**config.mk**
```make
export PLATFORM = asap7
export DESIGN_NAME = parity_frame_rx_flat
export DESIGN_NICKNAME = d
export VERILOG_FILES = /design/src/rtl/parity_frame_pkg.sv /design/src/rtl/parity_frame_rx_if.sv /design/src/rtl/parity_frame_fsm.sv /design/src/rtl/parity_frame_rx.sv /design/src/flat_wrapper.sv
export SDC_FILE = /design/constraint.sdc
export NUM_CORES = 1
export LEC_CHECK = 0
export BUFFER_PORTS_ARGS = -buffer_cell BUFx2_ASAP7_75t_R
export CAP_MARGIN = 10
export CELL_PAD_IN_SITES_DETAIL_PLACEMENT = 0
export CELL_PAD_IN_SITES_GLOBAL_PLACEMENT = 2
export CORE_MARGIN = 1
export CORE_UTILIZATION = 36
export CORNER = TC
export CTS_BUF_LIST = BUFx8_ASAP7_75t_R
export DETAILED_ROUTE_END_ITERATION = 7
export HOLD_SLACK_MARGIN = 5.0
export PLACE_DENSITY_LB_ADDON = 0.1
export SLEW_MARGIN = 30
export SYNTH_ARGS = -nofsm -noshare
export SYNTH_HDL_FRONTEND = slang
export SYNTH_SLANG_ARGS = --single-unit
```
**constraint.sdc**
```tcl
# times in ps, capacitances in fF
create_clock -name clk -period 230 [get_ports clk]
set_clock_uncertainty 20 [all_clocks]
set_input_delay 0 -clock clk [delete_from_list [all_inputs] [get_ports clk]]
set_output_delay 0 -clock clk [all_outputs]
set_load 1 [all_outputs]
```
**src/rtl/parity_frame_pkg.sv**
```systemverilog
// Shared types and line-level constants for the parity frame receiver.
package parity_frame_pkg;

  typedef enum logic [1:0] {IDLE, DATA, PARITY, STOP} rx_state_t;

  localparam logic START_BIT  = 1'b0;
  localparam logic STOP_BIT   = 1'b1;
  localparam logic IDLE_LEVEL = 1'b1;

endpackage

```
**src/rtl/parity_frame_rx_if.sv**
```systemverilog
// Word handshake between the parity frame receiver (master) and its consumer (slave).
interface parity_frame_rx_if #(
  parameter int unsigned DATA_W = 3
);

  logic [DATA_W-1:0] rx_data;
  logic              rx_valid;
  logic              rx_ready;
  logic              parity_err;
  logic              frame_err;

  modport master (
    output rx_data,
    output rx_valid,
    output parity_err,
    output frame_err,
    input  rx_ready
  );

  modport slave (
    input  rx_data,
    input  rx_valid,
    input  parity_err,
    input  frame_err,
    output rx_ready
  );

endinterface

```
**src/rtl/parity_frame_fsm.sv**
```systemverilog
// Frame deserialiser: tracks start/data/parity/stop slots, gathers data bits and running parity.
module parity_frame_fsm
  import parity_frame_pkg::*;
#(
  parameter int unsigned DATA_W = 3
) (
  input  logic              clk,
  input  logic              rst_n,
  input  logic              bit_en,
  input  logic              rx_in,
  output logic              frame_done,
  output logic [DATA_W-1:0] word,
  output logic              parity,
  output logic              stop_ok
);

  localparam int unsigned IDX_W = (DATA_W > 1) ? $clog2(DATA_W) : 1;
  localparam logic [IDX_W-1:0] IDX_LAST = IDX_W'(DATA_W - 1);

  rx_state_t         state, state_nxt;
  logic [IDX_W-1:0]  idx, idx_nxt;
  logic [DATA_W-1:0] shreg, shreg_nxt;
  logic              par, par_nxt;

  always_ff @(posedge clk or negedge rst_n) begin
    if (!rst_n) begin
      state <= IDLE;
      idx   <= '0;
      shreg <= '0;
      par   <= 1'b0;
    end else begin
      state <= state_nxt;
      idx   <= idx_nxt;
      shreg <= shreg_nxt;
      par   <= par_nxt;
    end
  end

  always_comb begin
    state_nxt = state;
    idx_nxt   = idx;
    shreg_nxt = shreg;
    par_nxt   = par;
    if (bit_en) begin
      case (state)
        IDLE: begin
          if (rx_in == START_BIT) begin
            state_nxt = DATA;
            idx_nxt   = '0;
            par_nxt   = 1'b0;
          end
        end
        DATA: begin
          shreg_nxt[idx] = rx_in;
          par_nxt        = par ^ rx_in;
          if (idx == IDX_LAST) state_nxt = PARITY;
          else                 idx_nxt   = idx + IDX_W'(1);
        end
        PARITY: begin
          par_nxt   = par ^ rx_in;
          state_nxt = STOP;
        end
        STOP:    state_nxt = IDLE;
        default: state_nxt = IDLE;
      endcase
    end
  end

  // Completion is combinational so the top can capture the word on the same edge as the stop sample.
  always_comb begin
    frame_done = bit_en && (state == STOP);
    word       = shreg;
    parity     = par;
    stop_ok    = (rx_in == STOP_BIT);
  end

endmodule

```
**src/rtl/parity_frame_rx.sv**
```systemverilog
// Even-parity serial frame receiver with valid/ready output buffer and sticky overrun.
// Optional saturating parity-error counter enabled by defining PARITY_ERR_CNT_EN.
module parity_frame_rx
  import parity_frame_pkg::*;
#(
  parameter int unsigned DATA_W = 3,
  parameter int unsigned CNT_W  = 8
) (
  input  logic               clk,
  input  logic               rst_n,
  input  logic               bit_en,
  input  logic               rx_in,
  parity_frame_rx_if.master  rx_bus,
  output logic               overrun,
  output logic [CNT_W-1:0]   err_cnt
);

  logic              frame_done;
  logic [DATA_W-1:0] word;
  logic              parity;
  logic              stop_ok;

  logic [DATA_W-1:0] data_q;
  logic              valid_q;
  logic              perr_q;
  logic              ferr_q;
  logic              ovr_q;
  logic              load;

  parity_frame_fsm #(
    .DATA_W (DATA_W)
  ) u_fsm (
    .clk        (clk),
    .rst_n      (rst_n),
    .bit_en     (bit_en),
    .rx_in      (rx_in),
    .frame_done (frame_done),
    .word       (word),
    .parity     (parity),
    .stop_ok    (stop_ok)
  );

  // Buffer is free when empty or being drained on this very edge.
  assign load = frame_done && (!valid_q || rx_bus.rx_ready);

  always_ff @(posedge clk or negedge rst_n) begin
    if (!rst_n) begin
      data_q  <= '0;
      valid_q <= 1'b0;
      perr_q  <= 1'b0;
      ferr_q  <= 1'b0;
      ovr_q   <= 1'b0;
    end else begin
      if (load) begin
        data_q  <= word;
        perr_q  <= parity;
        ferr_q  <= !stop_ok;
        valid_q <= 1'b1;
      end else if (valid_q && rx_bus.rx_ready) begin
        valid_q <= 1'b0;
      end
      if (frame_done && !load) ovr_q <= 1'b1;
    end
  end

  assign rx_bus.rx_data    = data_q;
  assign rx_bus.rx_valid   = valid_q;
  assign rx_bus.parity_err = perr_q;
  assign rx_bus.frame_err  = ferr_q;
  assign overrun           = ovr_q;

`ifdef PARITY_ERR_CNT_EN
  logic [CNT_W-1:0] cnt_q;

  always_ff @(posedge clk or negedge rst_n) begin
    if (!rst_n)                              cnt_q <= '0;
    else if (load && parity && cnt_q != '1)  cnt_q <= cnt_q + CNT_W'(1);
  end

  assign err_cnt = cnt_q;
`else
  assign err_cnt = '0;
`endif

endmodule
```
**src/flat_wrapper.sv**
```systemverilog
// flat-port wrapper written by rule: the top's interface ports become plain ports
module parity_frame_rx_flat import parity_frame_pkg::*;
#(
  parameter int unsigned DATA_W = 3,
  parameter int unsigned CNT_W  = 8
)
  (clk, rst_n, bit_en, rx_in, overrun, err_cnt, rx_bus_rx_data, rx_bus_rx_valid, rx_bus_parity_err, rx_bus_frame_err, rx_bus_rx_ready);
  parity_frame_rx_if #(.DATA_W(DATA_W)) rx_bus_i ();
  input  logic clk;
  input  logic rst_n;
  input  logic bit_en;
  input  logic rx_in;
  output logic overrun;
  output logic [CNT_W-1:0] err_cnt;
  output wire logic [$bits(rx_bus_i.rx_data)-1:0] rx_bus_rx_data;
  output wire logic [$bits(rx_bus_i.rx_valid)-1:0] rx_bus_rx_valid;
  output wire logic [$bits(rx_bus_i.parity_err)-1:0] rx_bus_parity_err;
  output wire logic [$bits(rx_bus_i.frame_err)-1:0] rx_bus_frame_err;
  input wire logic [$bits(rx_bus_i.rx_ready)-1:0] rx_bus_rx_ready;
  assign rx_bus_rx_data = rx_bus_i.rx_data;
  assign rx_bus_rx_valid = rx_bus_i.rx_valid;
  assign rx_bus_parity_err = rx_bus_i.parity_err;
  assign rx_bus_frame_err = rx_bus_i.frame_err;
  assign rx_bus_i.rx_ready = rx_bus_rx_ready;
  parity_frame_rx #(.DATA_W(DATA_W), .CNT_W(CNT_W)) u_core (.clk(clk), .rst_n(rst_n), .bit_en(bit_en), .rx_in(rx_in), .rx_bus(rx_bus_i), .overrun(overrun), .err_cnt(err_cnt));
endmodule
```
; ---- Word-level counts from Yosys, hierarchy flattened
; Cells that the tools add are included.
[totals]
wordCells = 51
out_inout_bits = 15
in_bits = 5
regBits = 15
[classes]
n_mux = 13
n_reduce_logical = 18
n_lt_le_gt_ge = 2
add_sub_neg = 1
bitwise = 1
n_eq_ne = 7
[ops]
columns = operator, count
row1 = two-way mux 2 bit, 4
row2 = case mux 2 bit (4 select lines), 1
row3 = "== test 2 bit, second input constant", 3
row4 = "inequality test 2 bit, second input constant", 3
row5 = AND reduction 3 bit, 2
row6 = nonzero test 2 bit, 3
row7 = logical AND 1 bit, 5
row8 = two-way mux 1 bit, 4
row9 = case mux 2 bit (2 select lines), 1
row10 = AND reduction 4 bit, 1
row11 = bitwise mux 3 bit, 1
row12 = logical NOT 1 bit, 3
row13 = "less-than comparator 2 x 3 -> 1 bit, second input constant", 1
row14 = "adder 2 x 1 -> 2 bit, second input constant", 1
row15 = demux 1 bit (select 2 bit), 1
row16 = "== test 2 x 1 -> 1 bit, second input constant", 1
row17 = ">= comparator 2 x 1 -> 1 bit, second input constant", 1
row18 = logical NOT 2 bit, 1
row19 = case mux 1 bit (2 select lines), 1
row20 = AND reduction 2 bit, 1
row21 = OR reduction 2 bit, 1
row22 = logical OR 1 bit, 1
row23 = XOR 1 bit, 1

; ---- Depth between registers and ports, before layout
; Gate-level depths: netlist of the first run.
[depth]
ltp_word = 5
mapped_depth = 5
depth_no_buf = 4

; ---- Cells and area by module
; From an unflattened synthesis of the first run, not the netlist that was laid out.
[hier_totals]
hier_cells = 89
area_unflattened_um2 = 12.539
[by_module_without_submodules]
columns = mod, area_per_inst_um2, seq_area_each_um2, cells_each, instances
row1 = parity_frame_fsm, 7.275, 3.033, 50, 1
row2 = parity_frame_rx, 5.263, 2.654, 39, 1

; ---- Worst setup path before layout of the first run
; OpenSTA, ideal clock, no wires.
[synth_path]
path_kind = register to register
startpoint = reg u_core.u_fsm.state[0]
endpoint = reg u_core.u_fsm.shreg[0], in the netlist u_core.u_fsm.word[0]
arrival_ps = 193.1
path_buffers = 0
stages_incl_launch_ff = 5
setup_time_ps = 8.5
path_slack_ps = 8.4
path_cell_list = DFFASRHQNx1 > INVx1 > AND5x1 > NOR2x1 > AO21x1
[synth_between]
elab_chain_cells = 2
[synth_lines]
columns = element, line
row1 = "start, declared", parity_frame_fsm.sv:20  ; rx_state_t state, state_nxt;
row2 = "start signal, assigned", parity_frame_fsm.sv:32  ; state <= state_nxt;
row3 = == test 2 x 1 -> 1 bit, parity_frame_fsm.sv:45  ; case (state)
row4 = AND reduction 2 bit (no line), --
row5 = "end signal, assigned", parity_frame_fsm.sv:34  ; shreg <= shreg_nxt;
row6 = "end, declared", parity_frame_fsm.sv:22  ; logic [DATA_W-1:0] shreg, shreg_nxt;
; Every way passes these cells.
; A chain may end at the register's enable or synchronous reset.

; ---- Worst setup path after layout of the first run
; Ends and elaborated chain as after synthesis.

==> flow_summary.toml, run 1 <==
[outcome]
outcome = "finished, final reports clean"

[grt]
grt_pass1_vias = 902
grt_pass1_wl_um = 375
grtUsageTotal = 0.0506
pin_count_of_the_biggest_net_entering_global_routing = 16
grt_overflow = 0

[drt]
routed_wirelength_um = 222
detail_route.drc_violations = 0
detail_route.vias_per_cell = 5.03
route.antenna.remaining_nets = 0
drtPass1Iterations = 2
drt_iter0_drc = 8
vias = 865
detail_route.wl_per_cell_um = 1.29

[synthesis]
yosysWarningCount = 1
synth.avg_cell_area_um2 = 0.135
largest_family_of_logic_cells_by_synthesized_area = "simple AND/OR/NAND/NOR gates"
syn_inst = 86
synth-simple-area-share = 0.202
ys_types = 25
post_synthesis_share_of_cell_area_spent_on_full_adders_half_adders_and_majority_gates = 0
synthesis.area_um2 = 11.6
synth.yosys.seq_area_share = 0.489
synth-compound-area-share = 0.174
synth_xor_area_frac = 0
postSynthRegisterBits = 15

[floorplanning]
design.die.area_um2 = 59.0
floorplan.die.width_um = 7.68
design.portCount = 20
floorplan.die.height_um = 7.68
row_count = 20
core_um2 = 30.3
initial_core_utilization = 0.384

[sta]
fin_setup_tns_ps = 0
finalHoldViolCount = 0
setup_viol = 0
setup_repair_after_global_routing_missed_its_margin = "no"
fin_crit_ps = 223
final_max_slew_viol_count = 0
finalCritPeriodShare = 0.970
relSlewSlack = 0.783
fmaxAchievable_ghz = 4.48
max_slew.worst_pin.slew_ps = 69.4

[clocking]
clkSinkCount = 15
cts_max_path_buffers = 2
tritoncts = "built"
post-cts-setup-buffers = 0
clock_latency_ps = 43
postCtsHoldBufs = 14
clock_buffer_count_from_cts = 3
ctsHtreeMaxLevel = 1
postCtsResizedCells = 0
clock_tree_root = "BUFx8_ASAP7_75t_R"
cts.reportedPaths.clkPinSlew_ps = 12

[finish]
antenna_cells = 0
final_cell_mix = "25 x BUFx2_ASAP7_75t_R, 15 x DFFASRHQNx1_ASAP7_75t_R, 15 x TIEHIx1_ASAP7_75t_R, 13 x INVx1_ASAP7_75t_R"
layout.nets = 138
final_core_utilization = 0.522
final_cells = 172
mostFrequentLayoutCell = "BUFx2_ASAP7_75t_R"
postLayoutCellArea_um2 = 15.8
area_growth_syn_to_layout_pct = 36.0
final_layout_size_suffix_gt1_frac = 0.379

[placed_design]
place_hpwl_um = 166
gp_congestion = 0.475
numPortBuffers = 11
placed_cell_area_um2 = 14.2
place_inst = 154

[power_and_ir_drop]
power.internal_w = 0.000276
irDropWorstVdd_v = 0.0116
p_leak_nw = 10.1
cellPowerDensity_mw_per_mm2 = 26000
clockPowerShare = 0.173
power_switching_w = 0.000135
combPwrFrac = 0.439
power.switching_fraction = 0.329
power_frac_seq = 0.388

[worst_setup_path]
crit_required_ps = 248
startpoint_type = "flip-flop"
path_max_fanout = 7
critical_path_arrival_ps = 241
timing.critical_path.to_type = "flip-flop"
crit_type = "flip-flop to flip-flop"

[hold_path]
hp-class = "input pin to flip-flop"

[job]
timing.max_cap.violations = 0
through the flow:
step | power, W | hold slack, ps | setup WS [ps]
2_1_floorplan | 0.000288 | -41.2 | 8.41
3_3_place_gp | 0.000337 | -10.6 | 8.60
3_5_place_dp | 0.000338 | -10.5 | 6.62
4_1_cts | 0.000413 | 11.0 | 6.60
5_1_grt | 0.000427 | 12.6 | 2.85
6_report | 0.000411 | 11.5 | 6.96
critical path, stage by stage (launching register included):
cell                     delay, ps
DFFASRHQNx1_ASAP7_75t_R         69
INVx1_ASAP7_75t_R               35
AND5x1_ASAP7_75t_R              55
NOR2x1_ASAP7_75t_R              14
AO21x1_ASAP7_75t_R              23
power groups by stage:
stage | registers [W] | clock network (W) | logic, W
after floorplan | 0.000158 | 0 | 0.000131
after global placement | 0.000162 | 0 | 0.000175
after detailed placement | 0.000161 | 0 | 0.000176
after CTS | 0.000160 | 0.0000715 | 0.000181
after global routing | 0.000163 | 0.0000746 | 0.000189
final | 0.000159 | 0.0000710 | 0.000181
layout make-up:
cell class | instances | area, um^2
Inverter | 14 | 0.671
Fill cell | 196 | 14.5
Clock buffer | 3 | 0.525
Multi-Input combinational cell | 45 | 4.37
Timing Repair Buffer | 31 | 2.35
Sequential cell | 15 | 5.69
Clock inverter | 1 | 0.0437
Tie cell | 23 | 1.01
Tap cell | 40 | 1.17
routing by layer:
| layer | routed length [um] | share of wire | global-route usage |
|---|---|---|---|
| M2 | 84 | 0.38 | 0.101 |
| M4 | 14 | 0.063 | 0.0134 |
| M7 | 0 | 0 | 0 |
| M6 | 0 | 0 | 0 |
| M3 | 114 | 0.51 | 0.103 |
| M5 | 10 | 0.045 | 0.0310 |
flip-flops by register name, summed over array words and instances, names as in the netlist:
| register | cells |
|---|---|
| u_core.rx_bus.frame_err | 1 |
| u_core.u_fsm.idx | 2 |
| u_core.u_fsm.word | 3 |
| u_core.overrun | 1 |
| u_core.rx_bus.rx_valid | 1 |
| u_core.u_fsm.parity | 1 |
| u_core.u_fsm.state | 2 |
| u_core.rx_bus.parity_err | 1 |
| u_core.rx_bus.rx_data | 3 |
cell usage after synthesis (all sizes together):
cell type / count / area share
NAND2: 7 / 0.053
AOI21: 3 / 0.030
AND4: 2 / 0.018
OR4: 2 / 0.019
DFFASRHQN: 15 / 0.49
AO22: 1 / 0.011
AND2: 3 / 0.023
OA211: 1 / 0.010
OA21: 8 / 0.070
OR5: 1 / 0.010
NOR2: 3 / 0.023
INV: 14 / 0.058
OR3: 3 / 0.023
OR2: 1 / 0.0075
TIELO: 1 / 0.0038
BUF: 10 / 0.070
AND5: 2 / 0.020
AO21: 7 / 0.053
TIEHI: 1 / 0.0038
AND3: 1 / 0.0075
path summary, 6_finish.rpt:
check	slack [ps]	cells after the start	from	to
max in group asynchronous	149	6	rst_n	u_core.overrun
max	7	4	u_core.u_fsm.state[0]	u_core.u_fsm.word[0]
min	11	4	bit_en	u_core.u_fsm.state[0]
min in group asynchronous	20	6	rst_n	u_core.u_fsm.word[0]
max reg2reg	7	4	u_core.u_fsm.state[0]	u_core.u_fsm.word[0]
min reg2reg	40	1	u_core.u_fsm.word[2]	u_core.rx_bus.rx_data[2]
cell families after synthesis:
logic type,after synthesis
buf+inv,24
compound gates,20
other cells,2
flops,15
simple gates,25
(Power assumes the default switching activity.)
==> run 2: changes to the inputs <==
--- a/config.mk
+++ b/config.mk
@@ -9,6 +9,7 @@
 export CAP_MARGIN = 10
 export CELL_PAD_IN_SITES_DETAIL_PLACEMENT = 0
 export CELL_PAD_IN_SITES_GLOBAL_PLACEMENT = 2
+export CORE_ASPECT_RATIO = 2
 export CORE_MARGIN = 1
 export CORE_UTILIZATION = 36
 export CORNER = TC
==> flow_summary.toml, run 2 (same netlist as run 1, synthesis figures left out) <==
[sta]
finalWorstSetupSlack_ps = 7.83
fmaxAchievable_ghz = 4.50
final_max_slew_viol_count = 0
max_slew.worst_pin.slew_ps = 66.0
finalHoldViolCount = 0
relSlewSlack = 0.794
fin_setup_tns_ps = 0
finalCritPeriodShare = 0.966
setup_repair_after_global_routing_missed_its_margin = "no"
fin_crit_ps = 222
setup_viol = 0
hold_slack_ps = 11.9

[clocking]
cts.reportedPaths.clkPinSlew_ps = 13
clkSinkCount = 15
clock_latency_ps = 44
post-cts-setup-buffers = 0
cts_max_path_buffers = 2
clock_buffer_count_from_cts = 3
clock_tree_root = "BUFx8_ASAP7_75t_R"
tritoncts = "built"
ctsHtreeMaxLevel = 1

[worst_setup_path]
path_max_fanout = 7
crit_type = "flip-flop to flip-flop"
critical_path_arrival_ps = 228
slowest_delay_ps = 61
crit_required_ps = 236
crit_slowest_cell = "DFFASRHQNx1_ASAP7_75t_R"
timing.critical_path.to_type = "flip-flop"
critical_path.cell_chain = "NOR2x1 -> OR4x2 -> AND2x2 -> AOI21x1"
startpoint_type = "flip-flop"

[drt]
detail_route.wirelength.m2_um = 69
drt_iter0_drc = 1
routed-wl-m3_um = 130
detail_route.vias_per_cell = 4.68
m4_length_um = 17
detail_route.drc_violations = 0
routed_wirelength_um = 230
detail_route.wl_per_cell_um = 1.21
vias = 890
drtPass1Iterations = 2
route.antenna.remaining_nets = 0

[power_and_ir_drop]
power_frac_seq = 0.382
combPwrFrac = 0.448
clockPowerShare = 0.170
cellPowerDensity_mw_per_mm2 = 25400
irDropWorstVdd_v = 0.00550
power_switching_w = 0.000137
p_leak_nw = 10.1
power.internal_w = 0.000278
power.switching_fraction = 0.330

[floorplanning]
floorplan.die.height_um = 10.0
design.die.area_um2 = 60.4
row_count = 29
core_um2 = 30.9
initial_core_utilization = 0.377
floorplan.die.width_um = 6.02
design.portCount = 20

[outcome]
outcome = "finished, final reports clean"

[grt]
grt_pass1_wl_um = 387
grtUsageTotal = 0.0524
grt_pass1_vias = 898
grt_overflow = 0
pin_count_of_the_biggest_net_entering_global_routing = 16

[hold_path]
hp-class = "input pin to flip-flop"

[finish]
mostFrequentLayoutCell = "BUFx2_ASAP7_75t_R"
layout.nets = 138
antenna_cells = 0
area_growth_syn_to_layout_pct = 40.7
final_cell_mix = "24 x BUFx2_ASAP7_75t_R, 15 x DFFASRHQNx1_ASAP7_75t_R, 15 x TIEHIx1_ASAP7_75t_R, 12 x INVx1_ASAP7_75t_R"
final_layout_size_suffix_gt1_frac = 0.386
postLayoutCellArea_um2 = 16.4

[placed_design]
place_hpwl_um = 176
numPortBuffers = 11
placed_cell_area_um2 = 14.8
gp_congestion = 0.493
place_ws_ps = 3.59

[job]
timing.max_cap.violations = 0
run 2: cell count changes in the layout (fill, tap and decap cells not counted):
| cell | before | now |
|---|---|---|
| BUFx2_ASAP7_75t_R | 25 | 24 |
| BUFx3_ASAP7_75t_R | 6 | 7 |
| INVx1_ASAP7_75t_R | 13 | 12 |
| INVx2_ASAP7_75t_R | 1 | 2 |
run 2: metal layers:
metal,vias up,global-route usage,part of all wire
M1,343,-,-
M2,488,0.0843,0.30
M3,40,0.119,0.57
M4,19,0.0180,0.074
M5,0,0.0308,0.052
M6,0,0,0
M7,-,0,0
run 2: worst paths after layout:
kind	start	end	slack, ps	cells after the start
hold reg to reg	u_core.u_fsm.word[0]	u_core.rx_bus.rx_data[0]	40	1
setup / recovery	u_core.rx_bus.rx_valid	u_core.rx_bus.rx_data[0]	8	4
min in group asynchronous	rst_n	u_core.u_fsm.parity	19	6
hold / removal	bit_en	u_core.u_fsm.state[0]	12	4
setup reg to reg	u_core.rx_bus.rx_valid	u_core.rx_bus.rx_data[0]	8	4
max in group asynchronous	rst_n	u_core.u_fsm.idx[0]	151	6
run 2: metrics by stage:
stage          power, W  utilization  cells
6_report       0.000416        0.530    190
5_1_grt        0.000432        0.530    190
4_1_cts        0.000417        0.530    190
3_5_place_dp   0.000342        0.481    173
3_3_place_gp   0.000340        0.481    173
2_1_floorplan  0.000288            -    107
run 2: worst max-delay path, delay by kind of cell (launching register included):
family             cells  cell delay, ps
and+or+nand+nor        3             111
DFF                    1              61
AOI/OAI and AO/OA      1              11
run 2: area by class of cell:
type	count	area, um^2
Tap cell	58	1.69
Clock buffer	3	0.525
Multi-Input combinational cell	45	4.37
Timing Repair Buffer	31	2.36
Clock inverter	1	0.0437
Fill cell	197	14.5
Tie cell	23	1.01
Sequential cell	15	5.69
Inverter	14	0.685
run 2: repair_timing:
action | 4_1_cts | 5_1_grt
hold buffers | 13 | 0
endpoints found under the setup margin | 0 | 2
endpoints found under the hold margin | 29 | 0
gates resized for setup | 0 | 1
run 2: power groups by stage:
stage                     combinational [W]   clock, W  sequential (W)
final                              0.000186  0.0000709        0.000159
after CTS                          0.000187  0.0000720        0.000159
after detailed placement           0.000182          0        0.000160
after floorplan                    0.000131          0        0.000158
after global placement             0.000181          0        0.000159
after global routing               0.000197  0.0000740        0.000162
==> run 3: changes to the inputs <==
--- a/config.mk
+++ b/config.mk
@@ -11,7 +11,7 @@
 export CELL_PAD_IN_SITES_GLOBAL_PLACEMENT = 2
 export CORE_ASPECT_RATIO = 2
 export CORE_MARGIN = 1
-export CORE_UTILIZATION = 36
+export CORE_UTILIZATION = 37
 export CORNER = TC
 export CTS_BUF_LIST = BUFx8_ASAP7_75t_R
 export DETAILED_ROUTE_END_ITERATION = 7
@@ -20,4 +20,6 @@
 export SLEW_MARGIN = 30
 export SYNTH_ARGS = -nofsm -noshare
 export SYNTH_HDL_FRONTEND = slang
+export SYNTH_HIERARCHICAL = 1
+export SYNTH_MINIMUM_KEEP_SIZE = 0
 export SYNTH_SLANG_ARGS = --single-unit
==> flow_summary.toml, run 3 <==
[sta]
finalCritPeriodShare = 0.984
relSlewSlack = 0.794
max_slew.worst_pin.slew_ps = 65.8
fin_crit_ps = 226
finalHoldViolCount = 0
fin_setup_tns_ps = 0
final_max_slew_viol_count = 0
setup_repair_after_global_routing_missed_its_margin = "no"
setup_viol = 0
fmaxAchievable_ghz = 4.42
hold_slack_ps = 6.72

[synthesis]
flip_flop_cell_with_the_highest_count_after_synthesis = "DFFASRHQNx1_ASAP7_75t_R"
postSynthRegisterBits = 15
synth_top_cells_by_area = "DFFASRHQNx1_ASAP7_75t_R 45%, AND5x2_ASAP7_75t_R 7.0%, AO21x2_ASAP7_75t_R 5.7%"
ys_async_sr_fraction = 1.00
fraction_of_synthesized_cell_area_taken_by_the_top_area_cell_type = 0.453
syn_inst = 89
synth.avg_cell_area_um2 = 0.141
synth_top_area_cell = "DFFASRHQNx1_ASAP7_75t_R"
synth.yosys.seq_area_share = 0.453
synthMostInstantiatedCell = "INVx1_ASAP7_75t_R"
synthesis.area_um2 = 12.5
post_synth_most_frequent_cells = "16 x INVx1_ASAP7_75t_R, 15 x DFFASRHQNx1_ASAP7_75t_R, 9 x BUFx2_ASAP7_75t_R"
ys_types = 23
yosysWarningCount = 34

[floorplanning]
design.die.area_um2 = 62.6
floorplan.die.height_um = 10.2
floorplan.die.width_um = 6.12
core_um2 = 32.8
initial_core_utilization = 0.382
design.portCount = 20
row_count = 30

[finish]
postLayoutCellArea_um2 = 16.9
mostFrequentLayoutCell = "BUFx2_ASAP7_75t_R"
antenna_cells = 0
layout.nets = 136
area_growth_syn_to_layout_pct = 35.0
layout.filler_cells = 197
final_layout_size_suffix_gt1_frac = 0.438
final_cell_mix = "23 x BUFx2_ASAP7_75t_R, 16 x INVx1_ASAP7_75t_R, 15 x DFFASRHQNx1_ASAP7_75t_R, 15 x TIEHIx1_ASAP7_75t_R, 8 x TIELOx1_ASAP7_75t_R"

[outcome]
outcome = "finished, final reports clean"

[drt]
routed_wirelength_um = 227
detail_route.wl_per_cell_um = 1.19
drt_iter0_drc = 5
drtPass1Iterations = 2
vias = 857
detail_route.drc_violations = 0
detail_route.vias_per_cell = 4.51
route.antenna.remaining_nets = 0

[placed_design]
place_hpwl_um = 170
numPortBuffers = 11
gp_congestion = 0.487
placed_cell_area_um2 = 15.5

[worst_setup_path]
critical_path_arrival_ps = 233
crit_start = "u_core/u_fsm/state[0]"
r2r_cells = 4
reg2reg_to = "u_core/rx_bus.rx_data[0]"
timing.critical_path.to_type = "flip-flop"
startpoint_type = "flip-flop"
path_max_fanout = 7
setup.reg_to_reg.worst_slack_ps = 4
crit_required_ps = 237
crit_type = "flip-flop to flip-flop"
rr_startpoint = "u_core/u_fsm/state[0]"
critical_path_endpoint = "u_core/rx_bus.rx_data[0]"

[clocking]
cts_max_path_buffers = 2
postCtsResizedCells = 0
clock_latency_ps = 43
postCtsHoldBufs = 12
clock_buffer_count_from_cts = 3
ctsHtreeMaxLevel = 1
cts.reportedPaths.clkPinSlew_ps = 14
clkSinkCount = 15
post-cts-setup-buffers = 0
clock_tree_root = "BUFx8_ASAP7_75t_R"
tritoncts = "built"

[grt]
grt_overflow = 0
grtUsageTotal = 0.0493
pin_count_of_the_biggest_net_entering_global_routing = 16
grt_pass1_wl_um = 375
grt_pass1_vias = 874

[job]
timing.max_cap.violations = 0

[power_and_ir_drop]
p_leak_nw = 10.6
cellPowerDensity_mw_per_mm2 = 25000
irDropWorstVdd_v = 0.00609

[hold_path]
worstHoldStart = "bit_en"
hp-class = "input pin to flip-flop"
==> run 3: changes by cell type after synthesis, moves of 2 or more <==
| cell | change |
|---|---|
| OR3x1_ASAP7_75t_R | -2 |
| AND5x2_ASAP7_75t_R | +3 |
| AO21x2_ASAP7_75t_R | +7 |
| BUFx6f_ASAP7_75t_R | +2 |
| OA211x2_ASAP7_75t_R | +4 |
| OA21x2_ASAP7_75t_R | -4 |
| AND2x2_ASAP7_75t_R | -2 |
| NAND2x1_ASAP7_75t_R | -5 |
| INVx1_ASAP7_75t_R | +4 |
| AND5x1_ASAP7_75t_R | -2 |
==> run 3: kinds of logic after synthesis <==
group                  after synthesis  share of synthesized area
AND/OR/NAND/NOR                     15                      0.155
AO/OA/AOI/OAI                       26                      0.217
other                                3                     0.0105
XOR/XNOR                             1                     0.0140
flip-flops                          15                      0.453
buffers and inverters               29                      0.150
==> run 3: per-layer routing <==
| metal | routed length [um] | vias up | global-route usage |
|---|---|---|---|
| M4 | 8 | 19 | 0.0106 |
| M3 | 126 | 41 | 0.110 |
| M1 | - | 337 | - |
| M7 | 0 | - | 0 |
| M2 | 75 | 460 | 0.0866 |
| M5 | 17 | 0 | 0.0308 |
| M6 | 0 | 0 | 0 |
==> run 3: how the worst min path moves through the flow <==
stage,end,depth (start not counted)
3_5_place_dp,u_core/rx_bus.rx_data[0],1
5_1_grt,u_core/u_fsm/parity,4
2_1_floorplan,u_core/overrun,0
6_report,u_core/u_fsm/parity,4
4_1_cts,u_core/u_fsm/parity,4
3_3_place_gp,u_core/rx_bus.rx_data[0],1
==> run 3: where the power goes <==
| part | internal (W) | total [W] | switching [W] | leakage [nW] |
|---|---|---|---|---|
| clock network | 0.0000454 | 0.0000727 | 0.0000273 | 0.767 |
| logic | 0.000109 | 0.000199 | 0.0000901 | 7.24 |
| registers | 0.000128 | 0.000152 | 0.0000244 | 2.56 |
| total | 0.000282 | 0.000424 | 0.000142 | 10.6 |
==> run 3: metrics by stage <==
stage                     worst slack, ps  std cells  total power, W  utilization
after CTS                            5.08        190        0.000426        0.516
after global routing                0.191        190        0.000440        0.516
after detailed placement             7.06        174        0.000349        0.472
after global placement               12.3        174        0.000347        0.472
after floorplan                      6.35        109        0.000305            -
final                                3.70        190        0.000424        0.516
==> run 3: area by class of cell <==
| type | count | area [um^2] | share of cell area |
|---|---|---|---|
| multi-input combinational | 42 | 4.86 | 0.287 |
| timing repair buffer | 29 | 2.26 | 0.134 |
| tap | 60 | 1.75 | 0.103 |
| tie | 23 | 1.01 | 0.0594 |
| sequential | 15 | 5.69 | 0.336 |
| clock buffer | 3 | 0.525 | 0.0310 |
| clock inverter | 1 | 0.0583 | 0.00345 |
| inverter | 17 | 0.787 | 0.0465 |
==> run 3: critical path, stage by stage, from the launching register on <==
cell and delay, ps:
DFFASRHQNx1_ASAP7_75t_R 78, INVx4_ASAP7_75t_R 21, AND3x2_ASAP7_75t_R 41, OA211x2_ASAP7_75t_R 31
AO21x2_ASAP7_75t_R 17
